[config.mk]
export PLATFORM = asap7
export DESIGN_NAME = sha256_msg_schedule_flat
export DESIGN_NICKNAME = d
export VERILOG_FILES = /design/src/rtl/sha256_msg_schedule_if.sv /design/src/rtl/sha256_msg_schedule.sv /design/src/flat_wrapper.sv
export SDC_FILE = /design/constraint.sdc
export NUM_CORES = 1
export LEC_CHECK = 0
export BUFFER_PORTS_ARGS = -buffer_cell BUFx2_ASAP7_75t_R
export CORE_MARGIN = 1.5
export CORE_UTILIZATION = 30
export CORNER = TC
export DETAILED_ROUTE_END_ITERATION = 10
export REMOVE_ABC_BUFFERS = 1
export SETUP_SLACK_MARGIN = 30.0
export SLEW_MARGIN = 40
export SYNTH_ARGS = -nofsm -noshare
export SYNTH_HDL_FRONTEND = slang
export SYNTH_SLANG_ARGS = --single-unit
[constraint.sdc]
# times in ps, capacitances in fF
create_clock -name clk -period 690 [get_ports clk]
set_input_delay 69 -clock clk [delete_from_list [all_inputs] [get_ports clk]]
set_output_delay 69 -clock clk [all_outputs]
set_load 2 [all_outputs]
[src/rtl/sha256_msg_schedule_if.sv]
// sha256_msg_schedule_if: message-word input and schedule-word output handshakes
interface sha256_msg_schedule_if;
  logic        in_valid;
  logic        in_ready;
  logic [31:0] in_word;
  logic        out_valid;
  logic        out_ready;
  logic [31:0] out_word;
  logic [5:0]  out_index;
  logic        out_last;
  modport master (output in_valid, in_word, out_ready,
                  input  in_ready, out_valid, out_word, out_index, out_last);
  modport slave  (input  in_valid, in_word, out_ready,
                  output in_ready, out_valid, out_word, out_index, out_last);
endinterface

[src/rtl/sha256_msg_schedule.sv]
// sha256_msg_schedule: loads 16 message words, then streams W[0..63] from a sliding window
module sha256_msg_schedule (
  input logic                   clk,
  input logic                   rst_n,
  input logic                   clear,
  sha256_msg_schedule_if.slave  bus
);
  typedef enum logic {LOAD, EXPAND} state_t;
  state_t      state, nxt;
  logic [31:0] win [16];
  logic [3:0]  cnt;
  logic [5:0]  t;
  logic        in_hs, out_hs;
  logic [31:0] s0, s1, w_new;
  assign s0    = {win[1][6:0], win[1][31:7]} ^ {win[1][17:0], win[1][31:18]} ^ (win[1] >> 3);
  assign s1    = {win[14][16:0], win[14][31:17]} ^ {win[14][18:0], win[14][31:19]} ^ (win[14] >> 10);
  assign w_new = s1 + win[9] + s0 + win[0];
  assign bus.in_ready  = state == LOAD;
  assign bus.out_valid = state == EXPAND;
  assign bus.out_word  = bus.out_valid ? win[0] : '0;
  assign bus.out_index = t;
  assign bus.out_last  = bus.out_valid && t == 6'd63;
  assign in_hs  = bus.in_valid && bus.in_ready;
  assign out_hs = bus.out_valid && bus.out_ready;
  always_comb begin
    nxt = state;
    if (clear) nxt = LOAD;
    else if (in_hs && cnt == 4'd15) nxt = EXPAND;
    else if (out_hs && t == 6'd63) nxt = LOAD;
  end
  // cnt and t both wrap to 0 naturally at the end of load and expand
  always_ff @(posedge clk or negedge rst_n) begin
    if (!rst_n) begin
      state <= LOAD;
      cnt   <= '0;
      t     <= '0;
      for (int i = 0; i < 16; i++) win[i] <= '0;
    end else begin
      state <= nxt;
      if (clear) begin
        cnt <= '0;
        t   <= '0;
      end else if (in_hs) begin
        win[cnt] <= bus.in_word;
        cnt      <= cnt + 4'd1;
        t        <= '0;
      end else if (out_hs) begin
        for (int i = 0; i < 15; i++) win[i] <= win[i+1];
        win[15] <= w_new;
        t       <= t + 6'd1;
      end
    end
  end
endmodule

[src/flat_wrapper.sv]
// flat-port wrapper written by rule: the top's interface ports become plain ports
module sha256_msg_schedule_flat 
  (clk, rst_n, clear, bus_in_valid, bus_in_word, bus_out_ready, bus_in_ready, bus_out_valid, bus_out_word, bus_out_index, bus_out_last);
  sha256_msg_schedule_if bus_i ();
  input logic clk;
  input logic rst_n;
  input logic clear;
  input wire logic [$bits(bus_i.in_valid)-1:0] bus_in_valid;
  input wire logic [$bits(bus_i.in_word)-1:0] bus_in_word;
  input wire logic [$bits(bus_i.out_ready)-1:0] bus_out_ready;
  output wire logic [$bits(bus_i.in_ready)-1:0] bus_in_ready;
  output wire logic [$bits(bus_i.out_valid)-1:0] bus_out_valid;
  output wire logic [$bits(bus_i.out_word)-1:0] bus_out_word;
  output wire logic [$bits(bus_i.out_index)-1:0] bus_out_index;
  output wire logic [$bits(bus_i.out_last)-1:0] bus_out_last;
  assign bus_i.in_valid = bus_in_valid;
  assign bus_i.in_word = bus_in_word;
  assign bus_i.out_ready = bus_out_ready;
  assign bus_in_ready = bus_i.in_ready;
  assign bus_out_valid = bus_i.out_valid;
  assign bus_out_word = bus_i.out_word;
  assign bus_out_index = bus_i.out_index;
  assign bus_out_last = bus_i.out_last;
  sha256_msg_schedule u_core (.clk(clk), .rst_n(rst_n), .clear(clear), .bus(bus_i));
endmodule
# Word-level counts from Yosys, hierarchy flattened
# Index checks and enable logic that the tools add are counted.
dict set report word_totals {
  in_bits 37
  regBits 523
}
dict set report classes {
  n_addsub 5
  n_bitwise 7
  order_cmp 2
  eq_ne 2
  reduce_logical 11
  muxes 14
}
# cell count
set op_table {}
lappend op_table {{$mux 512} 2}
lappend op_table {{$bwmux 512} 1}
lappend op_table {{$demux 32 s4} 1}
lappend op_table {{$add 32x32->32} 3}
lappend op_table {{$mux 32} 2}
lappend op_table {{$xor 32x32->32} 2}
lappend op_table {{$xor 32x22->32} 1}
lappend op_table {{$xor 32x29->32} 1}
lappend op_table {{$mux 6} 3}
lappend op_table {{$mux 4} 2}
lappend op_table {{$add 6x1->6 const B} 1}
lappend op_table {{$eq 6x6->1 const B} 1}
lappend op_table {{$logic_and 1x1->1} 6}
lappend op_table {{$reduce_bool 3->1} 2}
lappend op_table {{$ge 5x5->1 const B} 1}
lappend op_table {{$lt 5x1->1 const B} 1}
lappend op_table {{$not 4->5} 1}
lappend op_table {{$add 4x1->4 const B} 1}
lappend op_table {{$eq 4x4->1 const B} 1}
lappend op_table {{$reduce_bool 2->1} 2}
lappend op_table {{$mux 1} 3}
lappend op_table {{$not 1->1} 2}
lappend op_table {{$reduce_and 2->1} 1}

# Depth between registers and ports, before layout
# Gate-level depths: netlist (run 1).
dict set report logic_depth {
  word_depth 7
  depth_mapped 16
}

# Worst setup path after synthesis (run 1)
# No wires, ideal clock.
dict set report synth_path {
  path_type {reg-to-reg}
  startpoint {reg u_core.win[468] in the netlist's numbering}
  endpoint {reg u_core.win[29] in the netlist's numbering}
  arrival_ps 563.2
  setup_slack_ps 107.0
  path_buffers 0
  setup_time_ps 19.8
  path_stages_with_launch 15
  path_cell_list {DFFASRHQNx1 -> XOR2x2 -> XNOR2x2 -> FAx1 -> INVx1 -> FAx1 -> FAx1 -> INVx1 -> AO221x1 -> AO21x1 -> AND2x2 -> OA21x2 -> OA211x2 -> XNOR2x2 -> OA211x2}
}
dict set report synth_via {
  elab_chain_len 6
}
# item line
set synth_rtl {}
lappend synth_rtl {{start: declaration} sha256_msg_schedule.sv:10} ;# logic [31:0] win [16];
lappend synth_rtl {{start signal: indexed assignment} sha256_msg_schedule.sv:44} ;# win[cnt] <= bus.in_word;
lappend synth_rtl {{$xor 32x32->32} sha256_msg_schedule.sv:15} ;# assign s0 = {win[1][6:0], win[1][31:7]} ^ {win[1][17:0], win[1][31:18]} ^ (win[1] >> 3);
lappend synth_rtl {{$xor 32x29->32 (*)} sha256_msg_schedule.sv:15}
lappend synth_rtl {{$add 32x32->32 (*) (2 in a row)} sha256_msg_schedule.sv:17} ;# assign w_new = s1 + win[9] + s0 + win[0];
lappend synth_rtl {{$mux 512 (*)} sha256_msg_schedule.sv:47} ;# end else if (out_hs) begin
lappend synth_rtl {{$mux 512 (*)} sha256_msg_schedule.sv:43} ;# end else if (in_hs) begin
# Mark *: on every way between the ends. The rest lies on a longest branch, timed or not. The select of a mux whose other input is x is not followed.
# A chain may end at the register's enable or synchronous reset.

# Worst setup path in the final report (run 1)
# Ends and elaborated chain as after synthesis.

==> impl_metrics.csv, run 1 <==
group,metric,value,unit
sta,finalHoldViolations,0,
global_route,first_global_vias,24800,
synthesis,synth-async-reset-ratio,1.00,
sta,rsz0062_at_grt,"no",
synthesis,synth_comb_area_leader,"compound AO/OA/AOI/OAI gates",
setup_path,cp.arrival,726,ps
floorplan,die_y,40.4,um
floorplan,start_util,0.301,
synthesis,synth_adder_area_share,0.0383,
setup_path,required,775,ps
global_route,track_usage,0.0828,
setup_path,cp_slowest_cell,"FAx1",
sta,finalSetupViolations,0,
drt,first_iter_violations,1008,
drt,m2_length,4460,um
sta,worst_slew_pin_slew,197,ps
floorplan,die_w,40.4,um
setup_path,max_stage_delay,94,ps
synthesis,syn_avg_cell_area,0.165,um2
synthesis,ys_warn_count,1,
drt,routed-wl-m3,5700,um
setup_path,critPathLaunchType,"flip-flop",
placed_design,place_congestion,0.592,
setup_path,worst-r2r-cell-count,14,
setup_path,regToRegSetupSlack,49,ps
cts,clock_sinks,523,
sta,fin_skew,14.0,ps
sta,max_clock_freq,1560,MHz
synthesis,synth_cells,2542,
placed_design,dp_hpwl,8230,um
cts,cts_buffers,29,
layout,mostFrequentLayoutCells,"523 x DFFASRHQNx1, 523 x TIEHIx1, 493 x OA211x2, 488 x AOI21x1, 153 x INVx1",
pwr,vdd_ir_drop_max,9130,uV
setup_path,crit_fanout,5,
synthesis,synth_flop_cell,"DFFASRHQNx1",
setup_path,crit_top_cell,"FAx1",
synthesis,syn-cell-area,420,um2
floorplan,rows,138,
global_route,grt_pass1_wl,16700,um
sta,relSlewSlack,0.385,
min_path,min_to,"u_core.win[22]",
synthesis,seq_area_frac_synth,0.473,
layout,fin_cells,3419,
cts,htree_levels,1,
synthesis,synth_seq_cells,523,
drt,wl_m4,1320,um
layout,final_core_util,0.335,
layout,area_delta_synth_final,11.3,%
cts,insertion_delay,108,ps
outcome,outcome,"complete, no violations",
drt,ant_nets,0,
floorplan,core-area,1390,um2
drt,wl,11700,um
global_route,grt-ovfl-total,0,
pwr,power_density,12300,nW/um2
synthesis,synth_compound_area_frac,0.311,
drt,wl_per_cell,3.41,um
layout,nets,3149,
sta,finalMaxSlewViolations,0,
setup_path,path_cells,"XOR2x2 > XNOR2x2 > FAx1 > INVx1 > FAx1 > FAx1 > INVx1 > AO221x1 > AO21x1 > AND2x2 > OA21x2 > OA211x2 > XNOR2x2 > OA211x2",
drt,drtPass1Iterations,7,
floorplan,dieArea,1630,um2
cts,clock_path_buffers,3,
synthesis,yosysUniqueCellTypes,39,
setup_path,end_kind,"flip-flop",
drt,routed_via_density,8.73,
synthesis,synth-simple-area-share,0.0591,
cts,clockRootBuffer,"BUFx8",
cts,postCtsSetupRepairBufs,0,
cts,clkTransAtPathRegs,18,ps
pwr,leakage,322,nW
min_path,worstHoldStart,"bus_in_word[22]",
synthesis,synth-xor-area-share,0.0682,
setup_path,r2r-start,"u_core.win[468]",
global_route,grt_start_max_net_pins,120,
job,drv_cap,0,
cts,cts-resized-gates,0,
sta,finalCritPeriodShare,0.928,
drt,via_count,29900,
drt,remaining_drc_errors,0,
min_path,holdCritPathClass,"in -> reg",
floorplan,io_pins,78,
min_path,hold_depth,4,
setup_path,critPathKind,"reg -> reg",
layout,num_antenna_cells,0,
setup_path,reg2reg_to,"u_core.win[29]",
placed_design,port_buffers,77,
cts,cts_tree,"built",
placed_design,placed_cells,3346,
layout,n_fill_cell,6252,
layout,drive_above_1_share,0.342,
sta,period_minus_slack,641,ps
[per-stage QoR]
step | hold WS (ps) | TNS, ps | worst slack, ps | total power, mW | instance area [um2]
after floorplan | 47.8 | -250927 | -574 | 4.51 | 428
after global placement | 56.4 | 0 | 62.8 | 5.02 | 448
after detailed placement | 57.0 | 0 | 57.1 | 5.03 | 451
after CTS | 0.635 | 0 | 56.9 | 5.69 | 463
after global routing | 0.430 | 0 | 31.4 | 5.90 | 467
final | 6.16 | 0 | 49.5 | 5.73 | 467
[critical path: cells and delay by family, from the launching register on]
kind / cells / cell delay (ps)
flip-flops: 1 / 82
AO/OA/AOI/OAI: 5 / 157
adder cells (fa/ha/maj): 3 / 193
buffers and inverters: 2 / 43
AND/OR/NAND/NOR: 1 / 26
XOR/XNOR: 3 / 115
[repair_timing]
item,CTS,global route
setup endpoints to repair,0,2
hold endpoints to repair,97,0
hold buffers,10,0
[power by group]
group          leakage [nW]  internal [mW]  switching [mW]
Clock                  17.7          0.332           0.331
Sequential             99.0           1.08           0.206
Combinational           206           1.88            1.90
[how the worst max path moves through the flow]
stage / from / to / slack [ps] / cells after the start
finish: u_core.win[468] / u_core.win[29] / 49 / 14
global route: u_core.win[468] / u_core.win[29] / 31 / 14
CTS: u_core.win[468] / u_core.win[29] / 57 / 14
detailed placement: u_core.win[468] / u_core.win[29] / 57 / 14
global placement: u_core.win[468] / u_core.win[29] / 63 / 14
floorplan: u_core.bus.out_valid / u_core.win[0] / -574 / 4
[Yosys cell counts (2+ instances only)]
cell type | n | area, um2
NAND2x1 | 94 | 8.22
OA21x2 | 55 | 5.61
INVx1 | 153 | 6.69
MAJx2 | 26 | 3.41
AO21x1 | 34 | 2.97
OR2x2 | 34 | 2.97
AOI21x1 | 488 | 56.9
NAND3x1 | 2 | 0.321
XNOR2x1 | 4 | 0.700
AND4x1 | 4 | 0.408
AND3x1 | 20 | 1.75
OR5x1 | 2 | 0.233
AO32x1 | 2 | 0.233
BUFx3 | 2 | 0.175
AO221x1 | 21 | 3.06
BUFx2 | 198 | 14.4
OAI21x1 | 10 | 1.17
OA22x2 | 3 | 0.437
AND2x2 | 48 | 4.20
OA31x2 | 4 | 0.875
INVx2 | 2 | 0.117
DFFASRHQNx1 | 523 | 198
AO22x1 | 3 | 0.394
OR4x1 | 5 | 0.510
XNOR2x2 | 92 | 14.8
FAx1 | 62 | 12.7
OR3x1 | 23 | 2.01
AND5x1 | 2 | 0.233
XOR2x2 | 82 | 13.2
OAI22x1 | 2 | 0.292
OA211x2 | 493 | 57.5
NOR2x1 | 42 | 3.67
[registers in the layout, summed over array words and instances, names as in the netlist]
register	flops
u_core.cnt	4
u_core.win	512
u_core.bus.out_index	6
u_core.bus.out_valid	1
[final cells by class]
cell class              count  area, um2  share of cell area
multi-input cells        1663        200               0.428
flip-flops and latches    523        198               0.425
tie cells                 523       22.9              0.0490
repair buffers            155       17.1              0.0367
clock buffers              44       10.8              0.0231
well taps                 346       10.1              0.0216
inverters                 155       6.81              0.0146
clock inverters            10       1.20             0.00256
[metal layers]
metal,vias to the layer above,share of wire,track usage
M1,9439,-,-
M2,18100,0.38,0.210
M3,2168,0.49,0.166
M4,117,0.11,0.0180
M5,8,0.015,0.0103
M6,4,0.00017,0
M7,-,0.0010,0.000374
[logic make-up after synthesis]
family,count (synthesis)
other,1
buffers and inverters,355
adders and majority gates,88
and+or+nand+nor,278
AOI/OAI and AO/OA,1119
xor gates and xnor gates,178
DFF,523
Power figures use the tool's default switching activity.
==> run 2: changes to the inputs <==
--- a/config.mk
+++ b/config.mk
@@ -6,6 +6,7 @@
 export NUM_CORES = 1
 export LEC_CHECK = 0
 export BUFFER_PORTS_ARGS = -buffer_cell BUFx2_ASAP7_75t_R
+export CORE_ASPECT_RATIO = 2
 export CORE_MARGIN = 1.5
 export CORE_UTILIZATION = 30
 export CORNER = TC
==> constraint.sdc (replaced) <==
# times in ps, capacitances in fF
create_clock -name clk -period 760 [get_ports clk]
set_input_delay 76 -clock clk [delete_from_list [all_inputs] [get_ports clk]]
set_output_delay 76 -clock clk [all_outputs]
set_load 2 [all_outputs]
==> run 2 against run 1 <==
Sequential power decreased by 9%. Fmax down 5.3%. Wire length grew 3.8%. First-iteration DRC count is 4.1% lower. Register-to-register slack better by 34 ps. Hold slack gained 5.3 ps. Count of clock-buffer cells in the layout shrank 11. Sequential share of layout area down 0.26 points.
==> impl_metrics.csv, run 2 (synthesized netlist as in run 1, its figures left out) <==
group,metric,value,unit
pwr,vdd_ir_drop_max,6890,uV
floorplan,start_util,0.302,
sta,finalMaxSlewViolations,0,
global_route,track_usage,0.0859,
sta,finalHoldViolations,0,
sta,fin_worst_hold_slack,11.4,ps
sta,tns,0,ps
layout,drive_above_1_share,0.335,
sta,worst_slew_pin_slew,222,ps
global_route,first_global_vias,25300,
cts,cts_buffers,25,
drt,routed_via_density,8.31,
pwr,power_density,11300,nW/um2
cts,htree_levels,1,
floorplan,die_w,29.4,um
floorplan,dieArea,1650,um2
setup_path,critPathLaunchType,"flip-flop",
sta,rsz0062_at_grt,"no",
placed_design,place_congestion,0.632,
placed_design,port_buffers,77,
sta,finalCritPeriodShare,0.890,
global_route,grt_start_max_net_pins,139,
layout,ff_latch_area,198,um2
drt,wl,12100,um
drt,drtPass1Iterations,4,
floorplan,core-area,1390,um2
outcome,outcome,"complete, no violations",
pwr,p_switching,2.26,mW
sta,fin_skew,13.6,ps
pwr,p_clk_frac,0.125,
layout,mostFrequentLayoutCells,"523 x DFFASRHQNx1, 523 x TIEHIx1, 493 x OA211x2, 488 x AOI21x1, 153 x INVx1",
global_route,grt_pass1_wl,17300,um
pwr,pwr-share-seq,0.222,
cts,clock_path_buffers,3,
global_route,use_m3,0.203,
pwr,p_int,3.03,mW
drt,wl_per_cell,3.44,um
placed_design,dp_hpwl,8870,um
pwr,power_frac_comb,0.653,
global_route,use_m4,0.00700,
drt,ant_nets,0,
floorplan,rows,195,
sta,finalSetupViolations,0,
job,drv_cap,0,
placed_design,placed_cells,3472,
setup_path,worst-r2r-cell-count,14,
cts,cts_tree,"built",
global_route,busiest_layer,"M3",
sta,max_clock_freq,1480,MHz
layout,area_delta_synth_final,12.0,%
setup_path,required,825,ps
drt,remaining_drc_errors,0,
pwr,total_power,5.29,mW
cts,clock_sinks,523,
min_path,holdCritPathClass,"in -> async",
floorplan,die_y,55.9,um
drt,first_iter_violations,967,
cts,cts-resized-gates,0,
placed_design,post-place-ws,103,ps
global_route,grt-ovfl-total,0,
pwr,p_sw_frac,0.427,
floorplan,io_pins,78,
layout,n_fill_cell,6199,
layout,nets,3120,
layout,top_register,"u_core.win",
cts,clkTransAtPathRegs,23,ps
setup_path,crit_fanout,5,
setup_path,cp.arrival,741,ps
layout,num_antenna_cells,0,
cts,insertion_delay,92,ps
sta,setup_slack,83.5,ps
pwr,leakage,322,nW
layout,largest_reg_flops,512,
setup_path,critPathKind,"reg -> reg",
cts,clockRootBuffer,"BUFx16f",
setup_path,end_kind,"flip-flop",
layout,multiInputGateArea,200,um2
drt,via_count,29300,
sta,relSlewSlack,0.307,
sta,period_minus_slack,676,ps
layout,fin_cells,3527,
global_route,globalRoutem2Util,0.176,
run 2: changes by cell type in the layout (fill, tap and decap cells not counted), sizes merged:
cell,before,now
CKINVDC,1,2
BUF,199,163
INV,164,165
run 2: path summary, 6_finish.rpt:
check                                 from              end  slack [ps]
min in group clk           bus_in_word[22]   u_core.win[22]          14
max in group asynchronous            rst_n   u_core.win[80]         420
hold reg to reg            u_core.win[412]  u_core.win[412]          56
setup reg to reg            u_core.win[51]   u_core.win[29]          84
hold / removal                       rst_n  u_core.win[164]          11
setup / recovery            u_core.win[51]   u_core.win[29]          84
run 2: final cells by class:
class / count / area share
repair buffers: 130 / 0.0305
tie cells: 523 / 0.0487
inverters: 155 / 0.0145
clock buffers: 33 / 0.0253
well taps: 488 / 0.0303
multi-input cells: 1663 / 0.425
flip-flops and latches: 523 / 0.422
clock inverters: 12 / 0.00344
run 2: critical path: stages (launching register included):
cell	delay, ps
DFFASRHQNx1	85
XOR2x2	45
XNOR2x2	38
FAx1	61
INVx1	28
FAx1	96
FAx1	57
INVx1	23
AO221x1	36
AO21x1	28
AND2x2	26
OA21x2	38
OA211x2	37
XNOR2x2	29
OA211x2	24
run 2: power groups by stage:
stage	clock, mW	combinational [mW]	sequential [mW]
2_1_floorplan	0	2.96	1.14
5_1_grt	0.685	3.56	1.18
6_report	0.661	3.46	1.18
3_5_place_dp	0	3.42	1.19
3_3_place_gp	0	3.41	1.19
4_1_cts	0.663	3.43	1.17
run 2: through the flow:
step	util	instance area, um2
2_1_floorplan	-	428
3_3_place_gp	0.325	452
3_5_place_dp	0.326	454
4_1_cts	0.336	467
5_1_grt	0.338	470
6_report	0.338	470
run 2: per-layer routing:
layer / up-vias / wire (um)
M6: 2 / 0
M5: 3 / 512
M2: 18100 / 3880
M3: 1701 / 6960
M1: 9377 / -
M4: 163 / 770
M7: - / 0
run 2: what timing repair did:
item	in CTS	in global routing
hold endpoints to repair	53	0
setup buffers	0	0
hold buffers	2	0
==> run 3: changes to the inputs <==
--- a/config.mk
+++ b/config.mk
@@ -5,11 +5,13 @@
 export SDC_FILE = /design/constraint.sdc
 export NUM_CORES = 1
 export LEC_CHECK = 0
+export ABC_CLOCK_PERIOD_IN_PS = 760
 export BUFFER_PORTS_ARGS = -buffer_cell BUFx2_ASAP7_75t_R
 export CORE_ASPECT_RATIO = 2
 export CORE_MARGIN = 1.5
 export CORE_UTILIZATION = 30
 export CORNER = TC
+export CTS_BUF_LIST = BUFx4_ASAP7_75t_R BUFx8_ASAP7_75t_R BUFx16f_ASAP7_75t_R
 export DETAILED_ROUTE_END_ITERATION = 10
 export REMOVE_ABC_BUFFERS = 1
 export SETUP_SLACK_MARGIN = 30.0
==> run 3 against run 2 <==
Fmax barely moved. Wire length barely moved. Final cell count did not move. First-iteration DRC count rose by 8.1%. Largest power group unchanged.
==> impl_metrics.csv, run 3 (synthesized netlist as in run 1, its figures left out) <==
group,metric,value,unit
min_path,holdCritPathClass,"in -> async",
outcome,outcome,"complete, no violations",
sta,finalMaxSlewViolations,0,
placed_design,post-place-ws,103,ps
layout,postLayoutCellArea,467,um2
sta,finalCritPeriodShare,0.890,
pwr,vdd_ir_drop_max,6770,uV
placed_design,dp_hpwl,8870,um
setup_path,required,818,ps
global_route,track_usage,0.0859,
placed_design,placed_cells,3472,
sta,worst_slew_pin_slew,208,ps
drt,remaining_drc_errors,0,
floorplan,die_y,55.9,um
pwr,p_sw_frac,0.435,
floorplan,rows,195,
cts,clock_path_buffers,3,
sta,finalHoldViolations,0,
layout,top_register,"u_core.win",
floorplan,dieArea,1650,um2
pwr,power_density,11100,nW/um2
setup_path,reg2reg_to,"u_core.win[29]",
setup_path,worst-r2r-cell-count,14,
cts,clock_sinks,523,
sta,setup_slack,83.4,ps
setup_path,regToRegSetupSlack,83,ps
floorplan,core-area,1390,um2
layout,drive_above_1_share,0.335,
layout,nets,3120,
pwr,total_power,5.19,mW
pwr,p_switching,2.26,mW
pwr,p_clk_frac,0.107,
drt,wl,12100,um
global_route,grt_start_max_net_pins,139,
drt,first_iter_violations,1045,
pwr,p_int,2.93,mW
cts,cts_buffers,25,
layout,area_delta_synth_final,11.3,%
setup_path,critPathLaunchType,"flip-flop",
sta,finalSetupViolations,0,
placed_design,port_buffers,77,
setup_path,critPathKind,"reg -> reg",
layout,num_antenna_cells,0,
global_route,first_global_vias,25300,
drt,routed_via_density,8.32,
layout,mostFrequentLayoutCells,"523 x DFFASRHQNx1, 523 x TIEHIx1, 493 x OA211x2, 488 x AOI21x1, 153 x INVx1",
placed_design,dpl_cell_area,454,um2
setup_path,crit_fanout,5,
drt,wl_per_cell,3.44,um
cts,clockRootBuffer,"BUFx16f",
drt,ant_nets,0,
sta,fin_worst_hold_slack,13.1,ps
layout,final_core_util,0.336,
cts,htree_levels,1,
sta,fin_skew,13.2,ps
layout,fin_cells,3527,
cts,insertion_delay,86,ps
floorplan,die_w,29.4,um
global_route,grt-ovfl-total,0,
floorplan,start_util,0.302,
drt,drtPass1Iterations,4,
sta,period_minus_slack,677,ps
drt,via_count,29300,
pwr,power_frac_comb,0.666,
cts,clkTransAtPathRegs,23,ps
sta,max_clock_freq,1480,MHz
floorplan,io_pins,78,
pwr,leakage,317,nW
pwr,pwr-share-seq,0.226,
sta,relSlewSlack,0.351,
placed_design,place_congestion,0.632,
setup_path,r2r-start,"u_core.win[51]",
job,drv_cap,0,
sta,rsz0062_at_grt,"no",
setup_path,cp.arrival,735,ps
layout,largest_reg_flops,512,
sta,tns,0,ps
cts,cts_tree,"built",
setup_path,end_kind,"flip-flop",
global_route,grt_pass1_wl,17300,um
==> run 3: cell count changes in the layout (fill, tap and decap cells not counted), moves of 2 or more <==
cell | previous run | this run
BUFx4 | 0 | 2
INVx2 | 2 | 5
BUFx16f | 8 | 30
BUFx2 | 80 | 77
BUFx24 | 26 | 4
BUFx10 | 6 | 3
==> run 3: worst max-delay path, stage by stage, from the launching register on <==
cell	delay, ps
DFFASRHQNx1	86
XOR2x2	45
XNOR2x2	38
FAx1	58
INVx1	27
FAx1	97
FAx1	57
INVx1	23
AO221x1	36
AO21x1	28
AND2x2	26
OA21x2	37
OA211x2	37
XNOR2x2	29
OA211x2	24
==> run 3: cell type report <==
| type | count | area (um2) |
|---|---|---|
| clock buffer | 30 | 8.75 |
| fill | 6227 | 923 |
| tie | 523 | 22.9 |
| multi-input combinational | 1663 | 200 |
| sequential | 523 | 198 |
| timing repair buffer | 130 | 14.4 |
| inverter | 155 | 6.81 |
| tap | 488 | 14.2 |
| clock inverter | 15 | 1.79 |
==> run 3: metal layers <==
layer | wire length [um] | global-route usage | vias up
M4 | 810 | 0.00651 | 170
M1 | - | - | 9377
M6 | 2 | 0.000151 | 2
M2 | 3850 | 0.177 | 18000
M3 | 6940 | 0.202 | 1800
M7 | 14 | 0.000831 | -
M5 | 516 | 0.0255 | 2
==> run 3: worst max-delay path by stage <==
stage / from / to / slack [ps] / depth (start not counted)
final: u_core.win[51] / u_core.win[29] / 83 / 14
after global routing: u_core.win[457] / u_core.win[29] / 76 / 14
after CTS: u_core.win[457] / u_core.win[29] / 97 / 14
after detailed placement: u_core.win[457] / u_core.win[29] / 103 / 14
after global placement: u_core.win[53] / u_core.win[29] / 104 / 14
after floorplan: u_core.bus.out_valid / u_core.win[0] / -504 / 4
==> run 3: repair_timing <==
item / 4_1_cts / 5_1_grt
gates resized for setup: 0 / 0
setup buffers: 0 / 0
hold buffers: 1 / 0
hold endpoints to repair: 49 / 0
setup endpoints to repair: 0 / 0
==> run 3: power by group through the flow <==
stage / logic [mW] / registers [mW] / clock network [mW]
6_report: 3.46 / 1.17 / 0.556
5_1_grt: 3.56 / 1.18 / 0.582
4_1_cts: 3.43 / 1.17 / 0.560
3_5_place_dp: 3.42 / 1.19 / 0
3_3_place_gp: 3.41 / 1.19 / 0
2_1_floorplan: 2.96 / 1.14 / 0
